$ cat src/rtl/hybrid_cache_line_ctrl.sv
// rtl/hybrid_cache_line_ctrl.sv - miss victim selection and fill/flush sequencing for a hybrid cache line array
module hybrid_cache_line_ctrl #(
  parameter int ADDRBITS   = 32,
  parameter int LSBBITS    = 7,
  parameter int MAXHITBITS = 8,
  parameter int NLINES     = 4,
  parameter int LINEBITS   = 2
) (
  input  logic                         clk,
  input  logic                         reset,
  input  logic [ADDRBITS-1:0]          dcache_rdaddr,
  input  logic                         dcache_rdreq,
  input  logic [ADDRBITS-1:0]          dcache_wraddr,
  input  logic                         dcache_wrreq,
  input  logic [ADDRBITS-1:0]          icache_rdaddr,
  input  logic                         icache_rdreq,
  input  logic [NLINES-1:0]            line_dcache_rdhit,
  input  logic [NLINES-1:0]            line_dcache_wrhit,
  input  logic [NLINES-1:0]            line_icache_rdhit,
  input  logic [NLINES*MAXHITBITS-1:0] line_hitcnt,
  input  logic [NLINES-1:0]            line_dirty,
  input  logic [NLINES-1:0]            line_ready,
  output logic [NLINES-1:0]            line_flush,
  output logic [NLINES-1:0]            line_fill,
  output logic [ADDRBITS-1:0]          line_new_region,
  output logic [LINEBITS-1:0]          mem_sel,
  output logic                         mem_sel_valid,
  input  logic                         flush_all_req,
  output logic                         flush_all_done,
  output logic                         ctrl_busy
);

  typedef enum logic [2:0] {
    IDLE, SELECT, ISSUE, WAIT_DROP, WAIT_READY, FA_SCAN, FA_ISSUE, FA_WAIT
  } state_t;

  state_t              state;
  logic [LINEBITS-1:0] scan_idx;
  logic [1:0]          wait_cnt;
  logic                dropped;
  logic                settle;

  logic                dmiss_rd, dmiss_wr, imiss;
  logic [ADDRBITS-1:0] miss_addr;
  logic [LINEBITS-1:0] victim;
  logic                victim_found;
  logic [MAXHITBITS-1:0] best_cnt;
  logic [NLINES-1:0]   sel_onehot, scan_onehot;
  logic                scan_last, fa_wait_done, fa_next;

  assign dmiss_rd = dcache_rdreq & ~|line_dcache_rdhit;
  assign dmiss_wr = dcache_wrreq & ~|line_dcache_wrhit;
  assign imiss    = icache_rdreq & ~|line_icache_rdhit;

  always_comb begin
    miss_addr = icache_rdaddr;
    if (dmiss_rd)      miss_addr = dcache_rdaddr;
    else if (dmiss_wr) miss_addr = dcache_wraddr;
  end

  // Strict less-than keeps the lowest index on ties.
  always_comb begin
    victim       = '0;
    victim_found = 1'b0;
    best_cnt     = '0;
    for (int i = 0; i < NLINES; i++) begin
      if (line_ready[i] &&
          (!victim_found || line_hitcnt[i*MAXHITBITS +: MAXHITBITS] < best_cnt)) begin
        victim       = LINEBITS'(i);
        victim_found = 1'b1;
        best_cnt     = line_hitcnt[i*MAXHITBITS +: MAXHITBITS];
      end
    end
  end

  assign sel_onehot   = {{(NLINES-1){1'b0}}, 1'b1} << mem_sel;
  assign scan_onehot  = {{(NLINES-1){1'b0}}, 1'b1} << scan_idx;
  assign scan_last    = (scan_idx == LINEBITS'(NLINES-1));
  // A scanned line is finished once it rose again, or it never dropped within the window.
  assign fa_wait_done = (state == FA_WAIT) &&
                        (dropped ? line_ready[scan_idx]
                                 : (line_ready[scan_idx] && wait_cnt == 2'd3));
  assign fa_next      = ((state == FA_SCAN) && !line_dirty[scan_idx]) || fa_wait_done;

  always_ff @(posedge clk or posedge reset) begin
    if (reset) begin
      state           <= IDLE;
      scan_idx        <= '0;
      wait_cnt        <= '0;
      dropped         <= 1'b0;
      settle          <= 1'b0;
      line_flush      <= '0;
      line_fill       <= '0;
      line_new_region <= '0;
      mem_sel         <= '0;
      mem_sel_valid   <= 1'b0;
      flush_all_done  <= 1'b0;
      ctrl_busy       <= 1'b0;
    end else begin
      line_flush     <= '0;
      line_fill      <= '0;
      flush_all_done <= 1'b0;
      case (state)
        IDLE: begin
          // Hit vectors lag a completed fill by a cycle, so skip one evaluation.
          if (settle) begin
            settle <= 1'b0;
          end else if (flush_all_req) begin
            scan_idx  <= '0;
            state     <= FA_SCAN;
            ctrl_busy <= 1'b1;
          end else if (dmiss_rd || dmiss_wr || imiss) begin
            line_new_region <= {miss_addr[ADDRBITS-1:LSBBITS], {LSBBITS{1'b0}}};
            state           <= SELECT;
            ctrl_busy       <= 1'b1;
          end
        end
        SELECT: begin
          if (victim_found) begin
            mem_sel <= victim;
            state   <= ISSUE;
          end
        end
        ISSUE: begin
          line_fill     <= sel_onehot;
          line_flush    <= line_dirty[mem_sel] ? sel_onehot : '0;
          mem_sel_valid <= 1'b1;
          wait_cnt      <= '0;
          state         <= WAIT_DROP;
        end
        WAIT_DROP: begin
          if (!line_ready[mem_sel]) begin
            state <= WAIT_READY;
          end else if (wait_cnt == 2'd3) begin
            mem_sel_valid <= 1'b0;
            ctrl_busy     <= 1'b0;
            settle        <= 1'b1;
            state         <= IDLE;
          end else begin
            wait_cnt <= wait_cnt + 2'd1;
          end
        end
        WAIT_READY: begin
          if (line_ready[mem_sel]) begin
            mem_sel_valid <= 1'b0;
            ctrl_busy     <= 1'b0;
            settle        <= 1'b1;
            state         <= IDLE;
          end
        end
        FA_SCAN: begin
          if (line_dirty[scan_idx] && line_ready[scan_idx]) state <= FA_ISSUE;
        end
        FA_ISSUE: begin
          line_flush    <= scan_onehot;
          mem_sel       <= scan_idx;
          mem_sel_valid <= 1'b1;
          wait_cnt      <= '0;
          dropped       <= 1'b0;
          state         <= FA_WAIT;
        end
        FA_WAIT: begin
          if (fa_wait_done)               mem_sel_valid <= 1'b0;
          else if (!dropped && !line_ready[scan_idx]) dropped <= 1'b1;
          else if (!dropped)              wait_cnt <= wait_cnt + 2'd1;
        end
        default: state <= IDLE;
      endcase
      if (fa_next) begin
        if (scan_last) begin
          flush_all_done <= 1'b1;
          ctrl_busy      <= 1'b0;
          settle         <= 1'b1;
          state          <= IDLE;
        end else begin
          scan_idx <= scan_idx + LINEBITS'(1);
          state    <= FA_SCAN;
        end
      end
    end
  end

endmodule

$ cat config.mk
export PLATFORM = ihp-sg13g2
export DESIGN_NAME = hybrid_cache_line_ctrl
export DESIGN_NICKNAME = d
export VERILOG_FILES = /design/src/rtl/hybrid_cache_line_ctrl.sv
export SDC_FILE = /design/constraint.sdc
export NUM_CORES = 1
export LEC_CHECK = 0
export BUFFER_PORTS_ARGS = -buffer_cell sg13g2_buf_4
export CAP_MARGIN = 40
export CELL_PAD_IN_SITES_DETAIL_PLACEMENT = 1
export CELL_PAD_IN_SITES_GLOBAL_PLACEMENT = 1
export CORE_ASPECT_RATIO = 0.9
export CORE_MARGIN = 35
export CORE_UTILIZATION = 37
export CTS_BUF_LIST = sg13g2_buf_8
export DETAILED_ROUTE_END_ITERATION = 8
export PLACE_DENSITY = 0.87
export SYNTH_ARGS = -nofsm -noshare
export SYNTH_HDL_FRONTEND = slang
export SYNTH_SLANG_ARGS = --single-unit
$ cat constraint.sdc
create_clock -name clk -period 2.35 [get_ports clk]
set_clock_uncertainty 0.15 [all_clocks]
set_input_delay 0.235 -clock clk [delete_from_list [all_inputs] [get_ports clk]]
set_output_delay 0.235 -clock clk [all_outputs]
set_load 0.01 [all_outputs]
==> results_dict.tcl, run 1 <==
set metrics [dict create \
    synth_comb_area_leader "simple AND/OR/NAND/NOR gates" \
    critPathLaunch "line_hitcnt[5]" \
    crit_family "compound AO/OA/AOI/OAI gates" \
    wl_metal2_um 12320 \
    die_h_um 202.3 \
    tap_cells 0 \
    rrSetupSlack_ns 0.46 \
    clkSinkCount 47 \
    metal4WireLength_um 718 \
    min_period_ns 2.321 \
    die_area_sq_um 43890 \
    grt_max_degree 9 \
    cp.buffers_inverters 4 \
    clock_tree.root_cell "buf_8" \
    slew_viol_final 0 \
    drc_errors 0 \
    cpMaxStageDelayCell "a21o_2" \
    h-tree-depth 3 \
    crit_cells 16 \
    r2r_cells 10 \
    max_slew.worst_pin.slew_ns 0.3146 \
    insertion_delay_ns 0.17 \
    drtPass1Iterations 5 \
    cts_buffers 9 \
    via_per_inst 6.241 \
    grt_pass1_wl_um 38550 \
    rr_startpoint "state[1]" \
    ys_ff_latch 47 \
    finalInstanceArea_sq_um 10200 \
    drv_cap 0 \
    design.core.area_sq_um 18880 \
    yosys.area_share.simple_pct 27.32 \
    status "finished clean" \
    maxClockFrequency_mhz 430.9 \
    areaGrowthSynthToFinish_pct 41.83 \
    dpl_cell_area_sq_um 9841 \
    finalPower_uw 3709 \
    yosys_warnings 1 \
    grt_pass1_vias 4881 \
    syn_area_sq_um 7192 \
    fill_cells 1369 \
    grt_overflow 0 \
    path_class "input pin to flip-flop" \
    drt-wirelength-per-cell_um 34.88 \
    synth.area.mux_share_pct 10.17 \
    ctsHoldBuffers 0 \
    hold_path.class "input pin to flip-flop" \
    slew_headroom_pct 87.45 \
    ir_drop_uv 9525 \
    yosysSeqAreaShare_pct 32.02 \
    fanout_violations 0 \
    setup_violations 0 \
    cp.arrival_ns 2.21 \
    io_buffers 170 \
    row_count 34 \
    hold_viol 0 \
    drive_above_1_share_pct 26.74 \
    max_stage_delay_ns 0.21 \
    final_util_pct 54.04 \
    leakagePower_uw 0.5333 \
    synth_xor_area_share_pct 0 \
    nNetsFinal 918 \
    grtUsageTotal_pct 7.762 \
    critPathCaptureType "flip-flop" \
    fp.dieW_um 217.0 \
    antenna_cells 0 \
    path_cells "buf_4 -> nand2b_1 -> nand3_1 -> a21o_2 -> a21o_1 -> a221oi_1 -> buf_2 -> a21oi_2 -> o21ai_1 -> buf_2 -> nand2_2 -> buf_1 -> nand4_1 -> nand3_1 -> nor3_1 -> a22oi_1" \
    yosys_most_used_dff "dfrbpq_1" \
    drtIter0Drc 341 \
    synth_cell_types 37 \
    worstPathRequired_ns 2.24 \
    wirelength_um 26610 \
    synth_compound_area_share_pct 21.23 \
    ant_nets 0 \
    pin_count 199 \
    r2r-end "state[1]" \
    route.metal3.wl_um 13570 \
    power_density_nw_per_um2 363.6 \
    grt_antenna_before_repair 0 \
    hpwl_um 23670 \
    path_clk_slew_ns 0.03 \
    start_util_pct 38.10 \
    gp_congestion 0.6295 \
    cts_tree "done" \
    rsz0062_at_grt "yes" \
    postSynthCellCount 539 \
    startpoint_type "input pin" \
    syn_area_per_cell_sq_um 13.34 \
    post-route-period-util_pct 98.75 \
    path_max_fanout 8 \
    clk_path_buf_depth 2 \
    vias 4762 \
    critPathCapture "mem_sel[0]" \
]
-- metrics by stage --
stage	TNS (ns)	hold WS, ns	worst slack, ns	cells
after floorplan	0	0.1172	0.2133	545
after CTS	0	0.06886	0.05979	757
final	0	0.07957	0.02929	763
after global placement	0	0.1303	0.007829	747
after global routing	-0.2488	0.06458	-0.1260	763
after detailed placement	-0.2001	0.1388	-0.1275	747
-- cells in the mapped netlist (5+ instances only) --
master     n  share of area (%)
and2_1    35                4.4
nand3b_1   6                1.1
buf_8      5                1.6
nor2b_1    5               0.63
o21ai_1   30                3.8
a22oi_1   16                2.4
nor3_1    14                1.8
a21oi_1   78                9.8
a21o_1    10                1.8
nor2_1    51                5.1
nand3_1   23                2.9
nand2_1   38                3.8
buf_1     33                3.3
nand4_1    8                1.2
a221oi_1  15                3.0
inv_1     35                2.6
nor4_1    10                1.5
dfrbpq_1  47                 32
nand2b_1  17                2.1
mux2_1    34                8.6
-- worst reg2reg max path: stages, from the launching register on --
cell and delay (ns):
dfrbpq_1 0.25, inv_1 0.09, nor2_1 0.15, nand4_1 0.24
and2_1 0.16, a21o_1 0.13, a21oi_1 0.13, and2_1 0.14
nand2_1 0.10, nor3_1 0.13, a21o_1 0.10
-- logic make-up after synthesis --
family,after synthesis
muxes,37
and+or+nand+nor,221
DFF,47
buffers and inverters,82
other,1
AOI/OAI and AO/OA,151
-- power breakdown --
part           switching [uW]  total (uW)  internal (uW)
registers                 159        1720           1560
logic                     747        1510            767
clock network             192         475            283
-- how the worst min path moves through the flow --
stage                        from  slack, ns  cells past startpoint       endpoint
floorplan                 dropped       0.12                      2        dropped
detailed placement        dropped       0.14                      2        dropped
global placement          dropped       0.13                      2        dropped
global route        line_dirty[3]       0.06                      3  line_flush[3]
CTS                 line_dirty[3]       0.07                      3  line_flush[3]
finish              line_dirty[3]       0.08                      3  line_flush[3]
-- cells in the final DEF (no fill, tap or decap), drive strengths merged, types with 7 or more instances in the layout --
cell type / count
a21o: 11
a21oi: 79
a221oi: 15
a22oi: 16
and2: 35
buf: 262
dfrbpq: 47
inv: 38
mux2: 34
nand2: 39
nand2b: 17
nand3: 23
nand4: 8
nor2: 51
nor3: 15
nor4: 12
o21ai: 30
tielo: 7
-- registers in the layout, indices dropped and copies added (netlist names), 2 cells and up --
name / cells
line_new_region: 25
line_fill: 4
line_flush: 4
state: 3
mem_sel: 2
scan_idx: 2
wait_cnt: 2
-- cell type report --
| cell class | instances | area (sq um) | area share [%] |
|---|---|---|---|
| flip-flops and latches | 47 | 2302 | 22.57 |
| clock buffers | 9 | 212.3 | 2.081 |
| tie cells | 7 | 50.80 | 0.4980 |
| clock inverters | 1 | 5.443 | 0.05336 |
| repair buffers | 253 | 3153 | 30.91 |
| multi-input cells | 409 | 4255 | 41.71 |
| inverters | 37 | 221.4 | 2.170 |
-- per-layer routing --
metal / global-route usage, % / share of wire [%]
Metal2: 17.04 / 46
Metal3: 14.24 / 51
Metal4: 0 / 2.7
Metal5: 0 / 0
-- what timing repair did --
item                                    CTS  global route
hold endpoints to repair                  0             0
gates resized for setup                   0            14
setup buffers                             0             6
endpoints found under the setup margin    0             2
(Power assumes the default switching activity.)
==> run 2: changes to the inputs <==
--- a/config.mk
+++ b/config.mk
@@ -7,11 +7,11 @@
 export LEC_CHECK = 0
 export BUFFER_PORTS_ARGS = -buffer_cell sg13g2_buf_4
 export CAP_MARGIN = 40
-export CELL_PAD_IN_SITES_DETAIL_PLACEMENT = 1
-export CELL_PAD_IN_SITES_GLOBAL_PLACEMENT = 1
+export CELL_PAD_IN_SITES_DETAIL_PLACEMENT = 0
+export CELL_PAD_IN_SITES_GLOBAL_PLACEMENT = 2
 export CORE_ASPECT_RATIO = 0.9
 export CORE_MARGIN = 35
-export CORE_UTILIZATION = 37
+export CORE_UTILIZATION = 29
 export CTS_BUF_LIST = sg13g2_buf_8
 export DETAILED_ROUTE_END_ITERATION = 8
 export PLACE_DENSITY = 0.87
==> constraint.sdc (replaced) <==
create_clock -name clk -period 2.35 [get_ports clk]
set_clock_uncertainty 0.15 [all_clocks]
set_input_delay 0 -clock clk [delete_from_list [all_inputs] [get_ports clk]]
set_output_delay 0 -clock clk [all_outputs]
set_load 0.01 [all_outputs]
==> run 2 against run 1 <==
Effect of this change: power decreased by 1.2%; sequential share of layout area shrank 0.39 points; maximum frequency up 7.0%; global-route usage shrank 1.7 points; critical path depth shrank 2; design area grew 1.8%; clock-buffer cell count stayed put; via count is 2.9% lower.
==> results_dict.tcl, run 2 (synthesized netlist as in run 1, its figures left out) <==
set metrics [dict create \
    status "finished clean" \
    route.metal3.wl_um 11080 \
    rsz0062_at_grt "no" \
    slew_viol_final 0 \
    drt-wirelength-per-cell_um 32.36 \
    fp.dieW_um 236 \
    rr_startpoint "state[1]" \
    pin_count 199 \
    h-tree-depth 3 \
    maxClockFrequency_mhz 461.0 \
    place_ws_ns 0.05134 \
    crit_family "compound AO/OA/AOI/OAI gates" \
    slew_headroom_pct 86.63 \
    drc_errors 0 \
    grt_max_degree 9 \
    cts_buffers 9 \
    wirelength_um 24590 \
    hpwl_um 21360 \
    ant_nets 0 \
    cts_setup_buffers 0 \
    worstPathRequired_ns 2.25 \
    design.core.area_sq_um 23790 \
    critPathCaptureType "flip-flop" \
    ir_drop_uv 3307 \
    die_area_sq_um 51780 \
    antenna_cells 0 \
    hold_path.class "input pin to flip-flop" \
    clkSinkCount 47 \
    regMostFlops "line_new_region" \
    gp_congestion 0.5969 \
    top_regs "line_new_region (25), line_fill (4), line_flush (4)" \
    fin_setup_tns_ns 0 \
    cp.buffers_inverters 2 \
    grtUsageTotal_pct 6.092 \
    drive_above_1_share_pct 25.00 \
    grt_pass1_vias 4831 \
    seqCellArea_sq_um 2302 \
    row_count 38 \
    layout_common_cells "buf_4, a21oi_1, nor2_1" \
    nNetsFinal 915 \
    setup_violations 0 \
    min_period_ns 2.169 \
    leakagePower_uw 0.9168 \
    path_clk_slew_ns 0.03 \
    grt_antenna_before_repair 0 \
    drtIter0Drc 222 \
    post-route-period-util_pct 92.31 \
    die_h_um 219.4 \
    start_util_pct 30.24 \
    mostFrequentLayoutCell "buf_4" \
    drv_cap 0 \
    fanout_violations 0 \
    cp.arrival_ns 2.07 \
    clk_path_buf_depth 2 \
    via_per_inst 6.087 \
    power_density_nw_per_um2 352.9 \
    fin_ws_ns 0.1808 \
    tap_cells 0 \
    path_cells "buf_4 -> nor2b_2 -> o21ai_1 -> a21o_1 -> a21o_1 -> a221oi_1 -> a21oi_2 -> o21ai_1 -> nand2_2 -> buf_1 -> nand4_1 -> nand3_1 -> nor3_1 -> a22oi_1" \
    startpoint_type "input pin" \
    cpMaxStageDelayCell "a221oi_1" \
    vias 4626 \
    cts_tree "done" \
    path_class "input pin to flip-flop" \
    insertion_delay_ns 0.18 \
    wl_metal2_um 12870 \
    fill_cells 1468 \
    metal4WireLength_um 640 \
    min_from "icache_rdaddr[31]" \
    clock_tree.root_cell "buf_8" \
    drtPass1Iterations 4 \
    max_slew.worst_pin.slew_ns 0.3353 \
    areaGrowthSynthToFinish_pct 44.32 \
    largest_reg_flops 25 \
    path_max_fanout 8 \
    multi_input_area_sq_um 4224 \
    grt_pass1_wl_um 35650 \
    max_stage_delay_ns 0.26 \
    grt_overflow 0 \
    critPathLaunch "line_hitcnt[7]" \
    hold_viol 0 \
    io_buffers 170 \
]
## run 2: worst paths after layout
kind	slack, ns	depth (start not counted)	endpoint
worst max-delay path	0.18	14	mem_sel[1]
worst min-delay path	0.007	4	line_new_region[31]
worst max register to register	0.45	10	state[1]
worst min register to register	0.15	2	wait_cnt[1]
max in group asynchronous	1.36	5	line_new_region[23]
min in group asynchronous	0.05	2	state[0]
## run 2: worst reg2reg max path, delay by kind of cell, from the launching register on
| kind | cells | stage delay, ns |
|---|---|---|
| AOI/OAI and AO/OA | 3 | 0.34 |
| buffers and inverters | 1 | 0.09 |
| DFF | 1 | 0.25 |
| and+or+nand+nor | 6 | 0.94 |
## run 2: timing repair
item | in CTS | in global routing
gates resized for setup | 0 | 0
hold endpoints to repair | 32 | 0
hold buffers | 35 | 0
## run 2: final cells by class
cell class	count	area share, %
multi-input combinational	409	40.69
timing repair buffer	250	32.46
sequential	47	22.18
inverter	37	2.080
clock buffer	9	2.045
tie	7	0.4894
clock inverter	1	0.05244
## run 2: per-layer routing
metal / global-route usage [%] / vias to the layer above / share of wire [%]
Metal5: 0 / - / 0
Metal4: 0 / 0 / 2.6
Metal3: 9.953 / 135 / 45
Metal2: 14.89 / 2122 / 52
Metal1: - / 2369 / -
## run 2: per-stage QoR
stage	std cells	hold slack (ns)	utilization (%)	cell area (sq um)	total power, uW
floorplan	545	-0.05443	-	7236	2457
global placement	715	0.02491	40.32	9591	3128
detailed placement	715	0.02007	40.32	9591	3162
CTS	760	0.0003750	43.64	10380	3695
global route	760	0.01001	43.64	10380	3869
finish	760	0.007286	43.64	10380	3663
## run 2: where the power goes
| part | switching [uW] | internal [uW] | total (uW) |
|---|---|---|---|
| clock network | 190 | 282 | 474 |
| logic | 704 | 778 | 1480 |
| registers | 147 | 1560 | 1710 |
==> run 3: changes to the inputs <==
==> constraint.sdc (replaced) <==
create_clock -name clk -period 2.43 [get_ports clk]
set_clock_uncertainty 0.15 [all_clocks]
set_input_delay 0 -clock clk [delete_from_list [all_inputs] [get_ports clk]]
set_output_delay 0 -clock clk [all_outputs]
set_load 0.01 [all_outputs]
==> run 3 against run 2 <==
Effect of this change: power down 3.8%; critical path depth unchanged; sequential share of layout area up 0.12 points; sequential power down 3%; combinational power down 6%; clock-buffer cell count unchanged; hold slack better by 0.0040 ns; setup slack better by 0.091 ns; clock power down 1%; wire length down 1.2%; core utilization down 0.24 points; design area down 0.56%; critical endpoint is now mem_sel[0]; largest cell class unchanged.
==> results_dict.tcl, run 3 (synthesized netlist as in run 1, its figures left out) <==
set metrics [dict create \
    slew_viol_final 0 \
    min_period_ns 2.158 \
    gp_congestion 0.5981 \
    wirelength_um 24290 \
    hpwl_um 20890 \
    nNetsFinal 908 \
    status "finished clean" \
    cts_setup_buffers 0 \
    setup_violations 0 \
    clk_path_buf_depth 2 \
    antenna_cells 0 \
    areaGrowthSynthToFinish_pct 43.52 \
    grt_overflow 0 \
    max_slew.worst_pin.slew_ns 0.3343 \
    grt_use_metal4_pct 0.1247 \
    io_buffers 170 \
    cts_buffers 9 \
    fp.dieW_um 236 \
    grt_pass1_vias 4722 \
    insertion_delay_ns 0.18 \
    final_util_pct 43.39 \
    cp.arrival_ns 2.05 \
    path_max_fanout 8 \
    drive_above_1_share_pct 25.37 \
    drtIter0Drc 213 \
    clock_tree.root_cell "buf_8" \
    rsz0062_at_grt "no" \
    fanout_violations 0 \
    post-place-cells 709 \
    metal3_usage_pct 9.707 \
    fin_setup_tns_ns 0 \
    h-tree-depth 3 \
    ir_drop_uv 6300 \
    top_regs "line_new_region (25), line_fill (4), line_flush (4)" \
    tap_cells 0 \
    metal4WireLength_um 705 \
    stdcell_count 753 \
    maxClockFrequency_mhz 463.3 \
    drtPass1Iterations 4 \
    pin_count 199 \
    slew_headroom_pct 86.67 \
    layout_common_cells "buf_4, a21oi_1, nor2_1" \
    die_area_sq_um 51780 \
    path_class "input pin to flip-flop" \
    regMostFlops "line_new_region" \
    use_metal2_pct 14.72 \
    vias 4560 \
    grt_antenna_before_repair 0 \
    power_density_nw_per_um2 341.2 \
    cts_tree "done" \
    grt_max_degree 9 \
    die_h_um 219.4 \
    hold_path.class "input pin to flip-flop" \
    start_util_pct 30.24 \
    grtUsageTotal_pct 6.015 \
    busiest_layer "Metal2" \
    path_clk_slew_ns 0.03 \
    hold_viol 0 \
    fill_cells 1470 \
    startpoint_type "input pin" \
    largest_reg_flops 25 \
    clkSinkCount 47 \
    drv_cap 0 \
    critPathCaptureType "flip-flop" \
    design.core.area_sq_um 23790 \
    row_count 38 \
    grt_pass1_wl_um 34910 \
    drc_errors 0 \
    worstPathRequired_ns 2.32 \
    mostFrequentLayoutCell "buf_4" \
    wl_metal2_um 12690 \
    drt-wirelength-per-cell_um 32.25 \
    ant_nets 0 \
    post-route-period-util_pct 88.82 \
    route.metal3.wl_um 10850 \
    rrSetupSlack_ns 0.53 \
    via_per_inst 6.056 \
    leakagePower_uw 0.9210 \
]
==> run 3: final timing paths <==
path / startpoint / to / depth (start not counted)
worst max register to register: state[1] / state[0] / 10
worst min-delay path: icache_rdaddr[7] / line_new_region[7] / 4
worst min register to register: wait_cnt[1] / wait_cnt[1] / 2
max in group asynchronous: reset / line_new_region[29] / 4
worst max-delay path: line_hitcnt[7] / mem_sel[0] / 14
min in group asynchronous: reset / wait_cnt[0] / 2
==> run 3: final cells by class <==
| type | count | area (sq um) | share of cell area (%) |
|---|---|---|---|
| Sequential cell | 47 | 2302 | 22.31 |
| Inverter | 37 | 215.9 | 2.092 |
| Clock inverter | 1 | 5.443 | 0.05273 |
| Timing Repair Buffer | 243 | 3311 | 32.08 |
| Clock buffer | 9 | 212.3 | 2.057 |
| Multi-Input combinational cell | 409 | 4224 | 40.92 |
| Tie cell | 7 | 50.80 | 0.4922 |
==> run 3: repair_timing <==
item	in CTS	in global routing
endpoints found under the setup margin	0	0
hold endpoints to repair	34	0
hold buffers	34	0
gates resized for setup	0	0
==> run 3: per-layer routing <==
| metal | vias up | part of all wire (%) |
|---|---|---|
| Metal5 | - | 0.14 |
| Metal4 | 3 | 2.9 |
| Metal1 | 2350 | - |
| Metal2 | 2094 | 52 |
| Metal3 | 113 | 45 |
==> run 3: critical path: stages <==
cell	delay, ns
buf_4	0.07
nor2b_2	0.13
o21ai_1	0.12
a21o_1	0.20
a21o_1	0.22
a221oi_1	0.24
a21oi_2	0.07
o21ai_1	0.28
nand2_2	0.21
buf_1	0.15
or4_1	0.17
nand3_1	0.06
nor3_1	0.04
a22oi_1	0.09
==> run 3: per-stage QoR <==
stage	hold slack [ns]	setup slack, ns	total power, uW	instance area (sq um)
after floorplan	-0.05443	0.5283	2377	7236
final	0.01133	0.2716	3522	10320
after detailed placement	0.03667	0.1029	3030	9549
after CTS	0.001740	0.2883	3550	10320
after global placement	0.02409	0.1397	3011	9549
after global routing	0.009206	0.07239	3730	10320
==> run 3: report_power, final <==
part / switching [uW] / total (uW) / internal (uW)
clock: 194 / 468 / 273
combinational: 647 / 1390 / 743
sequential: 155 / 1660 / 1510
